This run uses the ASAP7 PDK with modified .lib files. The gates' delay, capacitance and power values were changed, so the results differ from those of the original ASAP7. The other PDK files (.lef, .gds, wire RC) are unchanged.

==> src/rtl/bcd_scan_display_if.sv <==
// rtl/bcd_scan_display_if.sv - load/display signal bundle for the BCD scan display
// master drives the value/load side; slave is the display block.
interface bcd_scan_display_if #(
  parameter int NUM_DIGITS = 4,
  parameter int VAL_W      = 14
);
  logic [VAL_W-1:0]      value;
  logic                  load;
  logic                  blank_lz;
  logic                  busy;
  logic                  ovf;
  logic [6:0]            seg;
  logic [NUM_DIGITS-1:0] an;

  modport master (
    output value, load, blank_lz,
    input  busy, ovf, seg, an
  );

  modport slave (
    input  value, load, blank_lz,
    output busy, ovf, seg, an
  );
endinterface

==> src/rtl/bcd_scan_display.sv <==
// rtl/bcd_scan_display.sv - binary to BCD (double dabble) with multiplexed 7-segment scan
// Digits only update when a conversion completes, so the scan never shows a partial result.
module bcd_scan_display #(
  parameter int NUM_DIGITS  = 4,
  parameter int VAL_W       = 14,
  parameter int REFRESH_DIV = 50000
) (
  input  logic            clk,
  input  logic            rst_n,
  bcd_scan_display_if.slave bus
);

  localparam int BW = 4 * NUM_DIGITS;
  localparam int RW = $clog2(REFRESH_DIV);
  localparam int IW = (NUM_DIGITS > 1) ? $clog2(NUM_DIGITS) : 1;
  localparam int CW = $clog2(VAL_W) + 1;

  function automatic logic [63:0] max_value();
    logic [63:0] p;
    p = 64'd1;
    for (int i = 0; i < NUM_DIGITS; i++) p = p * 64'd10;
    return p - 64'd1;
  endfunction

  localparam logic [63:0] MAX_VAL = max_value();

  function automatic logic [6:0] seg_of(input logic [3:0] d);
    case (d)
      4'h0:    seg_of = 7'b1000000;
      4'h1:    seg_of = 7'b1111001;
      4'h2:    seg_of = 7'b0100100;
      4'h3:    seg_of = 7'b0110000;
      4'h4:    seg_of = 7'b0011001;
      4'h5:    seg_of = 7'b0010010;
      4'h6:    seg_of = 7'b0000010;
      4'h7:    seg_of = 7'b1111000;
      4'h8:    seg_of = 7'b0000000;
      4'h9:    seg_of = 7'b0010000;
      4'hE:    seg_of = 7'b0000110;
      4'hF:    seg_of = 7'b0001110;
      default: seg_of = 7'b1111111;
    endcase
  endfunction

  typedef enum logic {IDLE, CONVERT} state_t;

  state_t                     state_q, state_d;
  logic [VAL_W-1:0]           bin_q, bin_d;
  logic [BW-1:0]              bcd_q, bcd_d, bcd_adj, bcd_step;
  logic [CW-1:0]              cnt_q, cnt_d;
  logic [NUM_DIGITS-1:0][3:0] digit_q, digit_d;
  logic                       ovf_q, ovf_d;
  logic [RW-1:0]              ref_q, ref_d;
  logic [IW-1:0]              idx_q, idx_d;
  logic                       over;
  logic                       upper_zero;
  logic                       blank;
  logic [3:0]                 cur;

  assign over = 64'(bus.value) > MAX_VAL;

  // One double-dabble step: add 3 to any digit >= 5, then shift in the next binary bit.
  always_comb begin
    bcd_adj = bcd_q;
    for (int i = 0; i < NUM_DIGITS; i++) begin
      if (bcd_q[i*4 +: 4] >= 4'd5) bcd_adj[i*4 +: 4] = bcd_q[i*4 +: 4] + 4'd3;
    end
    bcd_step = {bcd_adj[BW-2:0], bin_q[VAL_W-1]};
  end

  always_comb begin
    state_d = state_q;
    bin_d   = bin_q;
    bcd_d   = bcd_q;
    cnt_d   = cnt_q;
    digit_d = digit_q;
    ovf_d   = ovf_q;
    case (state_q)
      IDLE: begin
        if (bus.load) begin
          if (over) begin
            digit_d = {NUM_DIGITS{4'hE}};
            ovf_d   = 1'b1;
          end else begin
            state_d = CONVERT;
            bin_d   = bus.value;
            bcd_d   = '0;
            cnt_d   = '0;
          end
        end
      end
      CONVERT: begin
        bin_d = bin_q << 1;
        bcd_d = bcd_step;
        cnt_d = cnt_q + 1'b1;
        if (cnt_q == CW'(VAL_W - 1)) begin
          state_d = IDLE;
          digit_d = bcd_step;
          ovf_d   = 1'b0;
        end
      end
      default: state_d = IDLE;
    endcase
  end

  always_comb begin
    ref_d = ref_q + 1'b1;
    idx_d = idx_q;
    if (ref_q == RW'(REFRESH_DIV - 1)) begin
      ref_d = '0;
      idx_d = (idx_q == IW'(NUM_DIGITS - 1)) ? '0 : idx_q + 1'b1;
    end
  end

  always_ff @(posedge clk or negedge rst_n) begin
    if (!rst_n) begin
      state_q <= IDLE;
      bin_q   <= '0;
      bcd_q   <= '0;
      cnt_q   <= '0;
      digit_q <= '0;
      ovf_q   <= 1'b0;
      ref_q   <= '0;
      idx_q   <= '0;
    end else begin
      state_q <= state_d;
      bin_q   <= bin_d;
      bcd_q   <= bcd_d;
      cnt_q   <= cnt_d;
      digit_q <= digit_d;
      ovf_q   <= ovf_d;
      ref_q   <= ref_d;
      idx_q   <= idx_d;
    end
  end

  // Blank only when this digit and every more significant digit are zero; digit 0 always shows.
  always_comb begin
    cur        = digit_q[idx_q];
    upper_zero = 1'b1;
    for (int i = 0; i < NUM_DIGITS; i++) begin
      if (i >= int'(idx_q) && digit_q[i] != 4'd0) upper_zero = 1'b0;
    end
    blank   = bus.blank_lz && !ovf_q && (idx_q != '0) && upper_zero;
    bus.seg = blank ? 7'b1111111 : seg_of(cur);
    bus.an  = '1;
    bus.an[idx_q] = 1'b0;
  end

  assign bus.busy = (state_q == CONVERT);
  assign bus.ovf  = ovf_q;

endmodule

==> src/flat_wrapper.sv <==
// flat-port wrapper written by rule: the top's interface ports become plain ports
module bcd_scan_display_flat 
#(
  parameter int NUM_DIGITS  = 4,
  parameter int VAL_W       = 14,
  parameter int REFRESH_DIV = 50000
)
  (clk, rst_n, bus_value, bus_load, bus_blank_lz, bus_busy, bus_ovf, bus_seg, bus_an);
  bcd_scan_display_if #(.NUM_DIGITS(NUM_DIGITS), .VAL_W(VAL_W)) bus_i ();
  input  logic clk;
  input  logic rst_n;
  input wire logic [$bits(bus_i.value)-1:0] bus_value;
  input wire logic [$bits(bus_i.load)-1:0] bus_load;
  input wire logic [$bits(bus_i.blank_lz)-1:0] bus_blank_lz;
  output wire logic [$bits(bus_i.busy)-1:0] bus_busy;
  output wire logic [$bits(bus_i.ovf)-1:0] bus_ovf;
  output wire logic [$bits(bus_i.seg)-1:0] bus_seg;
  output wire logic [$bits(bus_i.an)-1:0] bus_an;
  assign bus_i.value = bus_value;
  assign bus_i.load = bus_load;
  assign bus_i.blank_lz = bus_blank_lz;
  assign bus_busy = bus_i.busy;
  assign bus_ovf = bus_i.ovf;
  assign bus_seg = bus_i.seg;
  assign bus_an = bus_i.an;
  bcd_scan_display #(.NUM_DIGITS(NUM_DIGITS), .VAL_W(VAL_W), .REFRESH_DIV(REFRESH_DIV)) u_core (.clk(clk), .rst_n(rst_n), .bus(bus_i));
endmodule
==> config.mk <==
export PLATFORM = asap7
export DESIGN_NAME = bcd_scan_display_flat
export DESIGN_NICKNAME = d
export VERILOG_FILES = /design/src/rtl/bcd_scan_display_if.sv /design/src/rtl/bcd_scan_display.sv /design/src/flat_wrapper.sv
export SDC_FILE = /design/constraint.sdc
export NUM_CORES = 1
export LEC_CHECK = 0
export BUFFER_PORTS_ARGS = -buffer_cell BUFx2_ASAP7_75t_R
export CORE_MARGIN = 1
export CORE_UTILIZATION = 36
export CORNER = WC
export DETAILED_ROUTE_END_ITERATION = 10
export PLACE_DENSITY_LB_ADDON = 0.08
export SYNTH_ARGS = -nofsm -noshare
export SYNTH_HDL_FRONTEND = slang
export SYNTH_SLANG_ARGS = --single-unit
export WC_NLDM_LIB_FILES = /design/modified/asap7sc7p5t_AO_RVT_SS_nldm_211120.lib /design/modified/asap7sc7p5t_INVBUF_RVT_SS_nldm_220122.lib /design/modified/asap7sc7p5t_OA_RVT_SS_nldm_211120.lib /design/modified/asap7sc7p5t_SIMPLE_RVT_SS_nldm_211120.lib /design/modified/asap7sc7p5t_SEQ_RVT_SS_nldm_220123.lib
==> constraint.sdc <==
# times in ps, capacitances in fF
create_clock -name clk -period 500 [get_ports clk]
set_input_delay 100 -clock clk [delete_from_list [all_inputs] [get_ports clk]]
set_output_delay 100 -clock clk [all_outputs]
set_load 2 [all_outputs]
==> asap7_excerpts/config.mk <==
# Excerpt of asap7/config.mk
# A value set with ?= is a default, which the design's own settings replace.
export DONT_USE_CELLS          = *x1p*_ASAP7* *xp*_ASAP7*
export DONT_USE_CELLS          += SDF* ICG*
export PLACE_DENSITY ?= 0.60
export MIN_ROUTING_LAYER       ?= M2
export MIN_CLK_ROUTING_LAYER   ?= M4
export MAX_ROUTING_LAYER       ?= M7
==> asap7_excerpts/tech.lef <==
# Excerpt of asap7/lef/asap7_tech_1x_201209.lef
LAYER M2
  TYPE ROUTING ;
  DIRECTION HORIZONTAL ;
  WIDTH 0.018 ;
  PITCH 0.045 0.036 ;
END M2
LAYER M3
  TYPE ROUTING ;
  DIRECTION VERTICAL ;
  PITCH 0.036 ;
  WIDTH 0.018 ;
END M3
LAYER M4
  TYPE ROUTING ;
  DIRECTION HORIZONTAL ;
  PITCH 0.048 ;
  WIDTH 0.024 ;
END M4
LAYER M5
  TYPE ROUTING ;
  DIRECTION VERTICAL ;
  PITCH 0.048 ;
  WIDTH 0.024 ;
END M5
LAYER M6
  TYPE ROUTING ;
  DIRECTION HORIZONTAL ;
  PITCH 0.064 ;
  WIDTH 0.032 ;
END M6
LAYER M7
  TYPE ROUTING ;
  DIRECTION VERTICAL ;
  PITCH 0.064 ;
  WIDTH 0.032 ;
  TYPE ROUTING ;
  DIRECTION VERTICAL ;
END M7
# Excerpt of asap7/lef/asap7sc7p5t_28_R_1x_220121a.lef
SITE asap7sc7p5t
  CLASS CORE ;
  SIZE 0.054 BY 0.270 ;
END asap7sc7p5t
==> asap7_excerpts/setRC.tcl <==
# Excerpt of asap7/setRC.tcl
# kohm/um and fF/um, for estimates until the routed wires are extracted.
set_layer_rc -layer M2 -resistance 4.62311E-02 -capacitance 1.84542E-01
set_layer_rc -layer M3 -resistance 3.63251E-02 -capacitance 1.53955E-01
set_layer_rc -layer M4 -resistance 2.03083E-02 -capacitance 1.89434E-01
set_layer_rc -layer M5 -resistance 1.93005E-02 -capacitance 1.71593E-01
set_layer_rc -layer M6 -resistance 1.18619E-02 -capacitance 1.76146E-01
set_layer_rc -layer M7 -resistance 1.25311E-02 -capacitance 1.47030E-01
set_wire_rc -signal -resistance 3.23151E-02 -capacitance 1.73323E-01
set_wire_rc -clock -resistance 5.13971E-02 -capacitance 1.44549E-01
==> asap7_excerpts/modified/cells.lib <==
/* Modified .lib (not the original ASAP7 values) */
/* Excerpt of the modified library that the flow read. It holds, for a selection of cell families,
   the type with the most total area after synthesis of run 1. Some cells of the worst setup path
   after layout of run 1 are included. Delay tables are given for some arcs of that path, cut to the
   rows and columns near its slews and loads. Where several tables fit an arc's edges, the slowest
   sets its delay; tables that set no delay on this path are left out. The other tables are samples,
   cut to their first index points. Units and nominal conditions, the same in each file, are given
   once. Other cells, attributes and tables are omitted. */
/* /design/modified/asap7sc7p5t_AO_RVT_SS_nldm_211120.lib (modified) */
library (asap7sc7p5t_AO_RVT_SS_nldm_211120) {
  delay_model : table_lookup;
  capacitive_load_unit (1,ff);
  leakage_power_unit : "1pW";
  time_unit : "1ps";
  voltage_unit : "1V";
  input_threshold_pct_fall : 50;
  input_threshold_pct_rise : 50;
  nom_voltage : 0.63;
  output_threshold_pct_fall : 50;
  output_threshold_pct_rise : 50;
  slew_lower_threshold_pct_fall : 10;
  slew_lower_threshold_pct_rise : 10;
  slew_upper_threshold_pct_fall : 90;
  slew_upper_threshold_pct_rise : 90;
  lu_table_template (delay_template_7x7_x1) {
    variable_1 : input_net_transition;
    variable_2 : total_output_net_capacitance;
  }
  cell (AO21x1_ASAP7_75t_R) {
    area : 0.08748;
    leakage_power () {
      value : 1340.28;
    }
    pin (Y) {
      direction : output;
      function : "(A1 * A2) + (B)";
      max_capacitance : 46.08;
      timing () {
        related_pin : "A1";
        timing_sense : positive_unate;
        timing_type : combinational;
        cell_rise (delay_template_7x7_x1) {
          index_1 ("5, 10");
          index_2 ("0.72, 1.44");
          values ( \
            "11.7746, 14.2801", \
            "12.3771, 14.8842" \
          );
        }
      }
    }
    pin (A1) {
      direction : input;
      capacitance : 0.746034;
    }
    pin (A2) {
      direction : input;
      capacitance : 0.765965;
    }
    pin (B) {
      direction : input;
      capacitance : 0.767254;
    }
  }
}
/* /design/modified/asap7sc7p5t_INVBUF_RVT_SS_nldm_220122.lib (modified) */
library (asap7sc7p5t_INVBUF_RVT_SS_nldm_211120) {
  lu_table_template (delay_template_7x7_x1) {
    variable_1 : input_net_transition;
    variable_2 : total_output_net_capacitance;
  }
  cell (BUFx2_ASAP7_75t_R) {
    area : 0.0729;
    leakage_power () {
      value : 1037.25;
    }
    pin (Y) {
      direction : output;
      function : "A";
      max_capacitance : 92.16;
      timing () {
        related_pin : "A";
        timing_sense : positive_unate;
        timing_type : combinational;
        cell_fall (delay_template_7x7_x1) {
          index_1 ("10, 20");
          index_2 ("1.44, 2.88");
          values ( \
            "26.1146, 30.2372", \
            "29.333, 33.4702" \
          );
        }
      }
    }
    pin (A) {
      direction : input;
      capacitance : 0.72936;
    }
  }
  cell (INVx1_ASAP7_75t_R) {
    area : 0.04374;
    leakage_power () {
      value : 318.221;
    }
    pin (Y) {
      direction : output;
      function : "!A";
      max_capacitance : 46.08;
      timing () {
        related_pin : "A";
        timing_sense : negative_unate;
        timing_type : combinational;
        cell_rise (delay_template_7x7_x1) {
          index_1 ("5, 10");
          index_2 ("0.72, 1.44, 2.88");
          values ( \
            "5.06738, 7.45788, 12.1781", \
            "5.96981, 8.3768, 13.1025" \
          );
        }
      }
    }
    pin (A) {
      direction : input;
      capacitance : 0.61928;
    }
  }
}
/* /design/modified/asap7sc7p5t_OA_RVT_SS_nldm_211120.lib (modified) */
library (asap7sc7p5t_OA_RVT_SS_nldm_211120) {
  lu_table_template (delay_template_7x7_x1) {
    variable_1 : input_net_transition;
    variable_2 : total_output_net_capacitance;
  }
  power_lut_template (power_template_7x7_x1) {
    variable_1 : input_transition_time;
    variable_2 : total_output_net_capacitance;
  }
  cell (OA211x2_ASAP7_75t_R) {
    area : 0.11664;
    leakage_power () {
      value : 1952.91;
    }
    pin (Y) {
      direction : output;
      function : "(A1 * B * C) + (A2 * B * C)";
      max_capacitance : 92.16;
      timing () {
        related_pin : "B";
        timing_sense : positive_unate;
        timing_type : combinational;
        when : "(A1 * !A2 * C)";
        cell_rise (delay_template_7x7_x1) {
          index_1 ("10, 20, 40");
          index_2 ("1.44, 2.88, 5.76");
          values ( \
            "24.1554, 28.0688, 34.6294", \
            "25.7409, 29.6504, 36.208", \
            "28.8509, 32.7484, 39.3002" \
          );
        }
      }
      internal_power () {
        related_pin : "C";
        when : "(!A1 * A2 * B)";
        rise_power (power_template_7x7_x1) {
          index_1 ("5, 10, 20");
          index_2 ("1.44, 2.88");
          values ( \
            "0.201886, 0.207176", \
            "0.200936, 0.206242", \
            "0.199265, 0.204992" \
          );
        }
      }
    }
    pin (A1) {
      direction : input;
      capacitance : 0.502295;
    }
    pin (A2) {
      direction : input;
      capacitance : 0.534357;
    }
    pin (B) {
      direction : input;
      capacitance : 0.405086;
    }
    pin (C) {
      direction : input;
      capacitance : 0.416423;
    }
  }
}
/* /design/modified/asap7sc7p5t_SIMPLE_RVT_SS_nldm_211120.lib (modified) */
library (asap7sc7p5t_SIMPLE_RVT_SS_nldm_211120) {
  lu_table_template (delay_template_7x7_x1) {
    variable_1 : input_net_transition;
    variable_2 : total_output_net_capacitance;
  }
  power_lut_template (power_template_7x7_x1) {
    variable_1 : input_transition_time;
    variable_2 : total_output_net_capacitance;
  }
  cell (AND3x1_ASAP7_75t_R) {
    area : 0.08748;
    leakage_power () {
      value : 934.836;
    }
    pin (Y) {
      direction : output;
      function : "(A * B * C)";
      max_capacitance : 46.08;
      timing () {
        related_pin : "A";
        timing_sense : positive_unate;
        timing_type : combinational;
        cell_rise (delay_template_7x7_x1) {
          index_1 ("5, 10, 20");
          index_2 ("0.72, 1.44");
          values ( \
            "21.0359, 24.8627", \
            "21.83, 25.6342", \
            "23.6501, 27.4655" \
          );
        }
      }
    }
    pin (A) {
      direction : input;
      capacitance : 0.718755;
    }
    pin (B) {
      direction : input;
      capacitance : 0.669584;
    }
    pin (C) {
      direction : input;
      capacitance : 0.668549;
    }
  }
  cell (NAND2x1_ASAP7_75t_R) {
    area : 0.08748;
    leakage_power () {
      value : 754.726;
    }
    pin (Y) {
      direction : output;
      function : "(!A) + (!B)";
      max_capacitance : 46.08;
      timing () {
        related_pin : "B";
        timing_sense : negative_unate;
        timing_type : combinational;
        cell_rise (delay_template_7x7_x1) {
          index_1 ("20, 40, 80");
          index_2 ("0.72, 1.44, 2.88");
          values ( \
            "15.2668, 19.4181, 27.7242", \
            "20.1018, 25.5673, 34.1236", \
            "26.7726, 34.2016, 45.7842" \
          );
        }
      }
      internal_power () {
        related_pin : "B";
        rise_power (power_template_7x7_x1) {
          index_1 ("5, 10");
          index_2 ("0.72, 1.44, 2.88");
          values ( \
            "0.232251, 0.239516, 0.2448", \
            "0.222712, 0.231809, 0.238109" \
          );
        }
      }
    }
    pin (A) {
      direction : input;
      capacitance : 1.21162;
    }
    pin (B) {
      direction : input;
      capacitance : 1.21102;
    }
  }
  cell (NOR2x1_ASAP7_75t_R) {
    area : 0.08748;
    leakage_power () {
      value : 1054.97;
    }
    pin (Y) {
      direction : output;
      function : "(!A * !B)";
      max_capacitance : 46.08;
      timing () {
        related_pin : "B";
        timing_sense : negative_unate;
        timing_type : combinational;
        cell_fall (delay_template_7x7_x1) {
          index_1 ("20, 40, 80");
          index_2 ("2.88, 5.76");
          values ( \
            "22.183, 34.0289", \
            "28.5009, 40.3586", \
            "38.9548, 53.2564" \
          );
        }
      }
    }
    pin (A) {
      direction : input;
      capacitance : 1.08124;
    }
    pin (B) {
      direction : input;
      capacitance : 1.099;
    }
  }
  cell (OR4x1_ASAP7_75t_R) {
    area : 0.10206;
    leakage_power () {
      value : 557.793;
    }
    pin (Y) {
      direction : output;
      function : "(A) + (B) + (C) + (D)";
      max_capacitance : 46.08;
      timing () {
        related_pin : "D";
        timing_sense : positive_unate;
        timing_type : combinational;
        cell_fall (delay_template_7x7_x1) {
          index_1 ("5, 10");
          index_2 ("0.72, 1.44");
          values ( \
            "44.9369, 49.9109", \
            "45.749, 50.7336" \
          );
        }
      }
    }
    pin (A) {
      direction : input;
      capacitance : 0.620467;
    }
    pin (B) {
      direction : input;
      capacitance : 0.571066;
    }
    pin (C) {
      direction : input;
      capacitance : 0.566555;
    }
    pin (D) {
      direction : input;
      capacitance : 0.58794;
    }
  }
  cell (TIEHIx1_ASAP7_75t_R) {
    area : 0.04374;
    leakage_power () {
      value : 0.789964;
    }
    pin (H) {
      direction : output;
      function : "1";
    }
  }
  cell (XNOR2x2_ASAP7_75t_R) {
    area : 0.16038;
    leakage_power () {
      value : 2525.57;
    }
    pin (Y) {
      direction : output;
      function : "(A * B) + (!A * !B)";
      max_capacitance : 92.16;
      timing () {
        related_pin : "A";
        timing_sense : positive_unate;
        timing_type : combinational;
        when : "B";
        cell_rise (delay_template_7x7_x1) {
          index_1 ("5, 10, 20");
          index_2 ("1.44, 2.88, 5.76");
          values ( \
            "21.5914, 25.576, 32.4609", \
            "22.4874, 26.4735, 33.359", \
            "24.2535, 28.2323, 35.1199" \
          );
        }
      }
    }
    pin (A) {
      direction : input;
      capacitance : 1.11872;
    }
    pin (B) {
      direction : input;
      capacitance : 1.0649;
    }
  }
}
/* /design/modified/asap7sc7p5t_SEQ_RVT_SS_nldm_220123.lib (modified) */
library (asap7sc7p5t_SEQ_RVT_SS_nldm_220123) {
  lu_table_template (delay_template_7x7) {
    variable_1 : input_net_transition;
    variable_2 : total_output_net_capacitance;
  }
  power_lut_template (passive_power_template_7x1) {
    variable_1 : input_transition_time;
  }
  cell (DFFASRHQNx1_ASAP7_75t_R) {
    area : 0.37908;
    leakage_power () {
      value : 2322.55;
    }
    pin (QN) {
      direction : output;
      function : "IQN";
      max_capacitance : 46.08;
      timing () {
        related_pin : "CLK";
        timing_sense : non_unate;
        timing_type : rising_edge;
        cell_fall (delay_template_7x7) {
          index_1 ("10, 20, 40");
          index_2 ("1.44, 2.88, 5.76");
          values ( \
            "56.762, 65.565, 78.2973", \
            "59.0424, 67.8485, 80.5864", \
            "63.3231, 72.1351, 84.8644" \
          );
        }
      }
    }
    pin (CLK) {
      direction : input;
      capacitance : 0.564177;
      internal_power () {
        when : "(!D * !RESETN * !SETN * !QN)";
        rise_power (passive_power_template_7x1) {
          index_1 ("5, 10");
          values ( \
            "0.384205, 0.38136" \
          );
        }
      }
    }
    pin (D) {
      direction : input;
      capacitance : 0.686154;
    }
    pin (RESETN) {
      direction : input;
      capacitance : 0.915233;
    }
    pin (SETN) {
      direction : input;
      capacitance : 1.33433;
    }
    ff (IQN,IQNN) {
      clear : "!SETN";
      clocked_on : "CLK";
      next_state : "!D";
      preset : "!RESETN";
    }
  }
}
Results with the modified .lib:
Word-level counts from Yosys, hierarchy flattened
Memory sizes are Yosys's and may differ from the RTL's.
Index checks and enable logic that the tools add are counted.
{"block": "word_totals", "regBits": 71, "romBits": 112, "out_inout_bits": 13, "mem_count": 1}
{"block": "op_classes", "addsub": 7, "n_lt_le_gt_ge": 10, "n_eq_ne": 7, "mux": 36, "n_bitwise": 2, "n_reduce_logical": 15}
{"memory": "(no name shown)", "depth": 16, "word_bits": 7, "rd": 1, "rd_clocked_by_memory_dff": 0, "write_ports": 0, "line": "bcd_scan_display.sv:28", "text": "case (d)"}
{"op": "$mux 16", "count": 6}
{"op": "$pmux 16 s2", "count": 2}
{"op": "$mux 14", "count": 2}
{"op": "$pmux 14 s2", "count": 1}
{"op": "$add 16x1->16 const B", "count": 1}
{"op": "$eq 16x16->1 const B", "count": 1}
{"op": "$ge 4x3->1 const B", "count": 4}
{"op": "$mux 4", "count": 4}
{"op": "$reduce_bool 4->1", "count": 4}
{"op": "$gt 14x14->1 const B", "count": 1}
{"op": "$add 4x2->4 const B", "count": 3}
{"op": "$mux 1", "count": 11}
{"op": "$mux 5", "count": 2}
{"op": "$pmux 5 s2", "count": 1}
{"op": "$bmux 4 s2", "count": 1}
{"op": "$logic_and 1x1->1", "count": 7}
{"op": "$mux 7", "count": 1}
{"op": "$ne 2x2->1 const B", "count": 3}
{"op": "$add 5x1->5 const B", "count": 1}
{"op": "$eq 5x4->1 const B", "count": 1}
{"op": "$ge 1x2->1 const A", "count": 2}
{"op": "$not 4->4", "count": 1}
{"op": "$pmux 1 s2", "count": 2}
{"op": "$add 3x2->3 const B", "count": 1}
{"op": "14 further kinds", "count": 14}

Longest topological paths before layout
Gate-level depths: netlist of run 1.
{"block": "depth", "depth_word": 8, "mapped_depth": 7, "depth_no_buf": 5}

Worst setup path before layout of run 1
Ideal clock, no wire load.
{"block": "synth_path", "kind": "register to output", "start": "register u_core.idx_q[0]", "end": "output bus_seg[0]", "arrival_ps": 305.3, "required_ps": 400.0, "path_slack_ps": 94.7, "path_stages_with_launch": 7, "path_buffers": 1, "cell_sequence": "DFFASRHQNx1 -> BUFx2 -> INVx1 -> OA211x2 -> NOR2x1 -> XNOR2x2 -> AO221x1"}
{"block": "synth_between", "elab_chain_cells": 8, "elab_cells_between_ends": 17, "classes_between": "order compare (3); mux (7); reduce/logical (6); memory (1)"}
{"item": "from (decl)", "line": "bcd_scan_display.sv:54", "text": "logic [IW-1:0] idx_q, idx_d;"}
{"item": "from (signal assigned)", "line": "bcd_scan_display.sv:133", "text": "idx_q <= idx_d;"}
{"item": "$ge 1x2->1", "line": "bcd_scan_display.sv:142", "text": "if (i >= int'(idx_q) && digit_q[i] != 4'd0) upper_zero = 1'b0;"}
{"item": "$logic_and 1x1->1", "line": "bcd_scan_display.sv:142"}
{"item": "$mux 1 (4 in a row)", "line": "bcd_scan_display.sv:142"}
{"item": "$logic_and 1x1->1", "line": "bcd_scan_display.sv:144", "text": "blank = bus.blank_lz && !ovf_q && (idx_q != '0) && upper_zero;"}
{"item": "$mux 7 *", "line": "bcd_scan_display.sv:145", "text": "bus.seg = blank ? 7'b1111111 : seg_of(cur);"}
{"item": "to (decl)", "line": "flat_wrapper.sv:17", "text": "output wire logic [$bits(bus_i.seg)-1:0] bus_seg;"}
Mark *: on every way between the ends. The rest lies on a longest branch, timed or not. The select of a mux whose other input is x is not followed.

Worst setup path after layout of run 1
{"block": "layout_path", "start": "register u_core.idx_q[1]", "end": "output bus_seg[5]"}
Same word-level chain as after synthesis.

Cells and area after synthesis of run 1, for the excerpt's cell types
{"lib_cell": "DFFASRHQNx1", "count": 71, "area_um2": 26.915}
{"lib_cell": "NAND2x1", "count": 35, "area_um2": 3.062}
{"lib_cell": "OA211x2", "count": 26, "area_um2": 3.033}
{"lib_cell": "AO21x1", "count": 24, "area_um2": 2.100}
{"lib_cell": "XNOR2x2", "count": 13, "area_um2": 2.085}
{"lib_cell": "INVx1", "count": 28, "area_um2": 1.225}
{"lib_cell": "BUFx2", "count": 15, "area_um2": 1.094}
{"lib_cell": "NOR2x1", "count": 12, "area_um2": 1.050}
{"lib_cell": "AND3x1", "count": 11, "area_um2": 0.962}
{"lib_cell": "OR4x1", "count": 8, "area_um2": 0.816}
{"lib_cell": "TIEHIx1", "count": 1, "area_um2": 0.044}
{"lib_cell": "types not in the excerpt (18)", "count": 123, "area_um2": 15.134}
{"lib_cell": "all cells", "count": 367, "area_um2": 57.518}

Slew, load and delay along the final worst setup path of run 1
Loads are pin plus wire capacitance. Wire resistance can move a delay away from a plain table lookup.
{"block": "layout_path_start", "kind": "register to output", "launch_clk_at_ps": 90.1}
{"lib_cell": "DFFASRHQNx1", "pins": "CLK -> QN", "edges": "rise -> fall", "wire_delay_in_ps": 0.0, "in_slew_ps": 38.0, "load_cap_fF": 4.38, "arc_delay_ps": 78.1}
{"lib_cell": "BUFx3", "pins": "A -> Y", "edges": "fall -> fall", "wire_delay_in_ps": 0.4, "in_slew_ps": 48.2, "load_cap_fF": 5.76, "arc_delay_ps": 42.7}
{"lib_cell": "NAND2x1", "pins": "B -> Y", "edges": "fall -> rise", "wire_delay_in_ps": 0.7, "in_slew_ps": 25.1, "load_cap_fF": 0.70, "arc_delay_ps": 16.4}
{"lib_cell": "OA211x2", "pins": "B -> Y", "edges": "rise -> rise", "wire_delay_in_ps": 0.1, "in_slew_ps": 23.1, "load_cap_fF": 5.43, "arc_delay_ps": 35.8}
{"lib_cell": "NOR2x1", "pins": "B -> Y", "edges": "rise -> fall", "wire_delay_in_ps": 0.3, "in_slew_ps": 30.6, "load_cap_fF": 3.73, "arc_delay_ps": 28.9}
{"lib_cell": "OA21x2", "pins": "A2 -> Y", "edges": "fall -> fall", "wire_delay_in_ps": 0.2, "in_slew_ps": 40.2, "load_cap_fF": 0.69, "arc_delay_ps": 26.2}
{"lib_cell": "OR4x1", "pins": "D -> Y", "edges": "fall -> fall", "wire_delay_in_ps": 0.1, "in_slew_ps": 8.4, "load_cap_fF": 0.79, "arc_delay_ps": 46.0}
{"lib_cell": "BUFx2", "pins": "A -> Y", "edges": "fall -> fall", "wire_delay_in_ps": 0.1, "in_slew_ps": 18.0, "load_cap_fF": 2.21, "arc_delay_ps": 30.8}
{"block": "layout_capture", "arrival_ps": 397.0, "required_ps": 400.0, "path_slack_ps": 3.0}

Results with the modified .lib:
==> results of run 1 <==
## power groups by stage
| stage | clock network [mW] | logic [mW] | registers [mW] |
|---|---|---|---|
| floorplan | 0 | 0.349 | 0.394 |
| global placement | 0 | 0.382 | 0.403 |
| detailed placement | 0 | 0.384 | 0.404 |
| CTS | 0.101 | 0.385 | 0.398 |
| global route | 0.105 | 0.405 | 0.402 |
| finish | 0.0985 | 0.387 | 0.397 |
## per-layer routing
layer / global-route usage / wire [um]
M2: 0.149 / 461
M3: 0.121 / 516
M4: 0.0214 / 60
M5: 0.0209 / 27
M6: 0 / 0
M7: 0 / 0
## repair_timing
item                                    4_1_cts  5_1_grt
gates resized for setup                       1        2
gates cloned                                  0        1
hold endpoints to repair                      0        0
pin swaps                                     1        1
endpoints found under the setup margin        7        7
setup buffers                                 4        5
## logic make-up (layout without fill, tap and decap cells)
group | Yosys count | after routing | share of synthesized area
buffers and inverters | 45 | 89 | 0.0433
other | 1 | 71 | 0.000760
flip-flops | 71 | 71 | 0.468
AND/OR/NAND/NOR | 100 | 101 | 0.157
XOR/XNOR | 19 | 19 | 0.0530
AO/OA/AOI/OAI | 131 | 131 | 0.278
## cells in the mapped netlist (all sizes together), types with 2 or more instances
cell type / n / area [um2]
AO21: 24 / 2.10
OR2: 7 / 0.612
XNOR2: 13 / 2.08
INV: 28 / 1.22
AO211: 3 / 0.700
AND3: 11 / 0.962
AND4: 3 / 0.306
OA21: 11 / 1.12
OAI22: 16 / 2.33
DFFASRHQN: 71 / 26.9
BUF: 17 / 1.27
XOR2: 6 / 0.962
AND2: 10 / 0.875
OA211: 26 / 3.03
OR3: 9 / 0.787
AO32: 2 / 0.233
NAND2: 35 / 3.06
NOR2: 12 / 1.05
OR5: 3 / 0.350
AOI211: 5 / 0.875
AOI22: 13 / 1.90
OR4: 8 / 0.816
OAI21: 17 / 1.98
AOI21: 12 / 1.40
AND5: 2 / 0.233
## per-stage QoR
step	setup slack [ps]	setup TNS [ps]
2_1_floorplan	94.7	0
3_3_place_gp	64.1	0
3_5_place_dp	60.4	0
4_1_cts	0.0907	0
5_1_grt	-13.0	-16.1
6_report	2.98	0
## registers in the layout, indices dropped and copies added, names as in the netlist
register	flops
u_core.bcd_q	16
u_core.bus.ovf	1
u_core.cnt_q	5
u_core.bin_q	14
u_core.ref_q	16
u_core.digit_q	16
u_core.bus.busy	1
u_core.idx_q	2
## area by class of cell
type / instances / area share
clock buffers: 9 / 0.0137
flip-flops and latches: 71 / 0.401
repair buffers: 45 / 0.0521
well taps: 92 / 0.0399
clock inverters: 7 / 0.00846
inverters: 28 / 0.0184
tie cells: 71 / 0.0462
multi-input cells: 251 / 0.421
## worst max-delay path by stage
stage,from,end,slack [ps]
after floorplan,u_core.idx_q[0],bus_seg[0],95
after global placement,u_core.idx_q[1],bus_seg[6],64
after detailed placement,u_core.idx_q[1],bus_seg[0],60
after CTS,u_core.idx_q[1],bus_seg[5],0.09
after global routing,u_core.idx_q[1],bus_seg[5],-13
final,u_core.idx_q[1],bus_seg[5],3
## critical path, stage by stage, from the launching register on
cell,delay (ps)
DFFASRHQNx1,78
BUFx3,43
NAND2x1,16
OA211x2,36
NOR2x1,29
OA21x2,26
OR4x1,46
BUFx2,31
==> results.yml, run 1 <==
status:
  outcome: "completed"
timing:
  rsz0062_at_grt: "true"
  tightest_slew_ps: 200
  skew_ps: 7.08
  finalCritPeriodShare: 0.994
  setup-violations-final: 0
  drv_slew: 0
  final_hold_viol_count: 0
  max_freq_ghz: 2.01
  hold_ws_ps: 37.2
  period_minus_slack_ps: 497
  maxSlewHeadroom: 0.375
finish:
  final_core_util: 0.430
  areaGrowthSynthToFinish_pct: 16.8
  design_area_um2: 67.2
  antenna_cells: 0
  seqCellArea_um2: 26.9
  final_nets: 495
  drive_gt1_frac: 0.290
  layout_common_cells: "71 x DFFASRHQNx1, 71 x TIEHIx1, 38 x BUFx2"
  final_cells: 574
  nFillCells: 816
  multiInputGateArea_um2: 28.3
place:
  dp.cells: 548
  portBuffers: 30
  place_congestion: 0.529
  postPlaceCellArea_um2: 64.7
  place.detailed.hpwl_um: 736
synthesis:
  syn_area_per_cell_um2: 0.157
  synthDistinctLibCells: 29
  async_reset_ff_frac: 1.00
  ys_seq_area_frac: 0.468
  syn-cell-area_um2: 57.5
  synth.ff_latch_count: 71
  yosys_warnings: 1
  ys.flop_type: "DFFASRHQNx1"
  synth_cells: 367
global_route:
  grt_usage: 0.0637
  grt_pass1_wl_um: 1740
  overflow: 0
  grt_max_degree: 45
  grt_pass1_vias: 3592
flow_run:
  maxCapViolCount: 0
min_path:
  hold_path_class: "in -> async"
critical_path:
  endpoint_kind: "output port"
  reg2reg_slack_ps: 100
  crit_arrival_ps: 397
  crit-reg2reg-launch: "u_core.ref_q[0]"
  worst-setup-path-type: "reg -> out"
  reg2reg_depth: 5
  r2r-end: "u_core.ref_q[14]"
  critPathLaunchType: "register"
  critPathMaxFanout: 6
  critPathRequiredTime_ps: 400
clock_network:
  cts.clk_slew.worst_paths_ps: 38
  cts_made_buffers: 9
  cts_tree: "done"
  ctsHtreeMaxLevel: 3
  clockRootBuffer: "BUFx4"
  cts_buffer_depth: 2
  clk-insertion-delay-late_ps: 90
  cts_hold_buf: 0
  clkSinkCount: 71
pwr:
  comb_power_share: 0.439
  power.density_mw_per_mm2: 13100
  p_seq_frac: 0.450
  power_frac_clock: 0.112
  p_leak_nw: 422
  finalPower_uw: 883
  ir_drop_uv: 3260
  swShare: 0.349
  p_int_uw: 575
  p_switching_uw: 308
detailed_routing:
  viasPerCell: 6.86
  drc: 0
  wl_per_cell_um: 1.86
  ant_nets: 0
  firstDrtPassIters: 2
  drt_iter0_markers: 108
  wl_um: 1070
  via_count: 3937
floorplan:
  ioPinCount: 31
  dieArea_um2: 214
  initial_utilization: 0.368
  die_h_um: 14.6
  coreArea_um2: 156
  num_rows: 46
  chipWidth_um: 14.6
Note: power is estimated with default switching activity, not from simulation.
==> run 2, diff against run 1 <==
--- a/config.mk
+++ b/config.mk
@@ -5,6 +5,7 @@
 export SDC_FILE = /design/constraint.sdc
 export NUM_CORES = 1
 export LEC_CHECK = 0
+export ABC_AREA = 1
 export BUFFER_PORTS_ARGS = -buffer_cell BUFx2_ASAP7_75t_R
 export CORE_MARGIN = 1
 export CORE_UTILIZATION = 36
Results with the modified .lib:
==> results.yml, run 2 <==
min_path:
  hold_path_class: "in -> async"
floorplan:
  initial_utilization: 0.365
  chipWidth_um: 15.1
  num_rows: 48
  ioPinCount: 31
  coreArea_um2: 169
  dieArea_um2: 227
  die_h_um: 15.1
synthesis:
  ys.flop_type: "DFFASRHQNx1"
  synth.ff_latch_count: 71
  synth_top_area_frac: 0.438
  yosysMostFrequentCell: "INVx1"
  syn-cell-area_um2: 61.5
  yosys_warnings: 1
  syn_area_per_cell_um2: 0.137
  synthTopCellsByCount: "75 x INVx1, 71 x DFFASRHQNx1, 48 x AO21x1, 43 x AND2x2, 42 x NOR2x1"
  synth_cells: 449
  async_reset_ff_frac: 1.00
  synthDistinctLibCells: 26
  synthTopCellsByArea: "DFFASRHQNx1 44%, AO21x1 6.8%, AND2x2 6.1%"
  synth_largest_area_cell: "DFFASRHQNx1"
  ys_seq_area_frac: 0.438
finish:
  layout_common_cells: "78 x INVx1, 71 x DFFASRHQNx1, 71 x TIEHIx1"
  largestRegisters: "u_core.bcd_q x16, u_core.digit_q x16, u_core.ref_q x16"
  final_cells: 654
  areaGrowthSynthToFinish_pct: 14.6
  layout_commonest_cell: "INVx1"
  multiInputGateArea_um2: 29.6
  final_nets: 571
  antenna_cells: 0
  seqCellArea_um2: 26.9
  drive_gt1_frac: 0.219
  nFillCells: 892
clock_network:
  clk-insertion-delay-late_ps: 87
  cts_hold_buf: 0
  ctsHtreeMaxLevel: 3
  clockRootBuffer: "BUFx4"
  clkSinkCount: 71
  cts_made_buffers: 9
  cts.clk_slew.worst_paths_ps: 35
  cts_buffer_depth: 2
  cts_tree: "done"
timing:
  rsz0062_at_grt: "false"
  tightest_slew_ps: 218
  skew_ps: 5.85
  max_freq_ghz: 2.11
  final_hold_viol_count: 0
  drv_slew: 0
  finalCritPeriodShare: 0.949
  period_minus_slack_ps: 474
  setup-violations-final: 0
  tns_ps: 0
  maxSlewHeadroom: 0.319
place:
  dp.cells: 634
  place_congestion: 0.558
  portBuffers: 30
  place.detailed.hpwl_um: 810
critical_path:
  critPathLaunchType: "register"
  worst-setup-path-type: "reg -> out"
  r2r-end: "u_core.digit_q[0]"
  reg2reg_depth: 6
  reg2reg_slack_ps: 140
  crit_arrival_ps: 374
  critPathMaxFanout: 9
  crit-reg2reg-launch: "u_core.bus.busy"
  endpoint_kind: "output port"
  critPathRequiredTime_ps: 400
detailed_routing:
  firstDrtPassIters: 2
  drc: 0
  ant_nets: 0
  viasPerCell: 6.25
  wl_um: 1090
  via_count: 4090
  drt_iter0_markers: 102
  wl_per_cell_um: 1.67
global_route:
  overflow: 0
  grt_max_degree: 38
  grt_usage: 0.0620
  grt_pass1_vias: 3802
  grt_pass1_wl_um: 1830
status:
  outcome: "completed"
pwr:
  power.density_mw_per_mm2: 12300
  ir_drop_uv: 2910
  p_leak_nw: 458
flow_run:
  maxCapViolCount: 0
-- run 2: cell count changes after synthesis, moves of 8 or more --
cell and change:
AND2x2 +33, AND3x1 +11, AO21x1 +24, AOI21x1 +8
INVx1 +47, NAND2x1 -25, NOR2x1 +30, OA211x2 -26
OAI21x1 +13, OR4x1 -8, XNOR2x2 -13
-- run 2: cell families (layout without fill, tap and decap cells) --
family | count (synthesis) | count (layout) | share of synthesized area
compound gates | 142 | 142 | 0.265
xor+xnor | 12 | 12 | 0.0313
buf+inv | 94 | 133 | 0.0804
flops | 71 | 71 | 0.438
other cells | 1 | 71 | 0.000711
simple gates | 129 | 129 | 0.185
-- run 2: final cells by class --
| cell class | count | area share |
|---|---|---|
| clock inverter | 6 | 0.00558 |
| sequential | 71 | 0.382 |
| tie | 71 | 0.0441 |
| timing repair buffer | 41 | 0.0455 |
| tap | 96 | 0.0397 |
| inverter | 76 | 0.0478 |
| multi-input combinational | 283 | 0.420 |
| clock buffer | 10 | 0.0155 |
-- run 2: how the worst max path moves through the flow --
| stage | start | to | slack, ps |
|---|---|---|---|
| final | u_core.idx_q[0] | bus_seg[2] | 26 |
| after floorplan | u_core.idx_q[0] | bus_seg[5] | 138 |
| after global routing | u_core.idx_q[0] | bus_seg[2] | 7 |
| after CTS | u_core.idx_q[1] | bus_seg[0] | 5 |
| after global placement | u_core.idx_q[0] | bus_seg[2] | 77 |
| after detailed placement | u_core.idx_q[0] | bus_seg[2] | 71 |
-- run 2: what timing repair did --
item / in CTS / in global routing
setup buffers: 2 / 2
cloned: 0 / 0
gates resized for setup: 0 / 0
setup endpoints to repair: 6 / 4
-- run 2: critical path, stage by stage (launching register included) --
cell and delay [ps]:
DFFASRHQNx1 68, BUFx6f 36, NOR2x1 21, AOI21x1 9, OAI21x1 34, INVx1 30
NAND2x1 30, AO21x1 20, AO21x1 11, BUFx2 25
-- run 2: power by group --
part	total, mW	internal (mW)	switching (mW)
registers	0.389	0.340	0.0483
logic	0.380	0.191	0.189
clock network	0.0977	0.0414	0.0563
-- run 2: metrics by stage --
stage	instance area [um2]	setup WS, ps	hold WS, ps	total power, mW	utilization
2_1_floorplan	64.6	138	49.4	0.735	-
3_5_place_dp	68.6	71.2	51.9	0.778	0.407
3_3_place_gp	68.6	76.5	52.1	0.776	0.407
6_report	70.5	25.6	34.0	0.867	0.418
5_1_grt	70.5	6.75	30.4	0.896	0.418
4_1_cts	70.3	5.42	34.8	0.873	0.417
-- run 2: layer usage --
layer	global-route usage	routed length, um
M2	0.147	477
M3	0.116	520
M4	0.0212	69
M5	0.0199	23
M6	0	0
M7	0	0
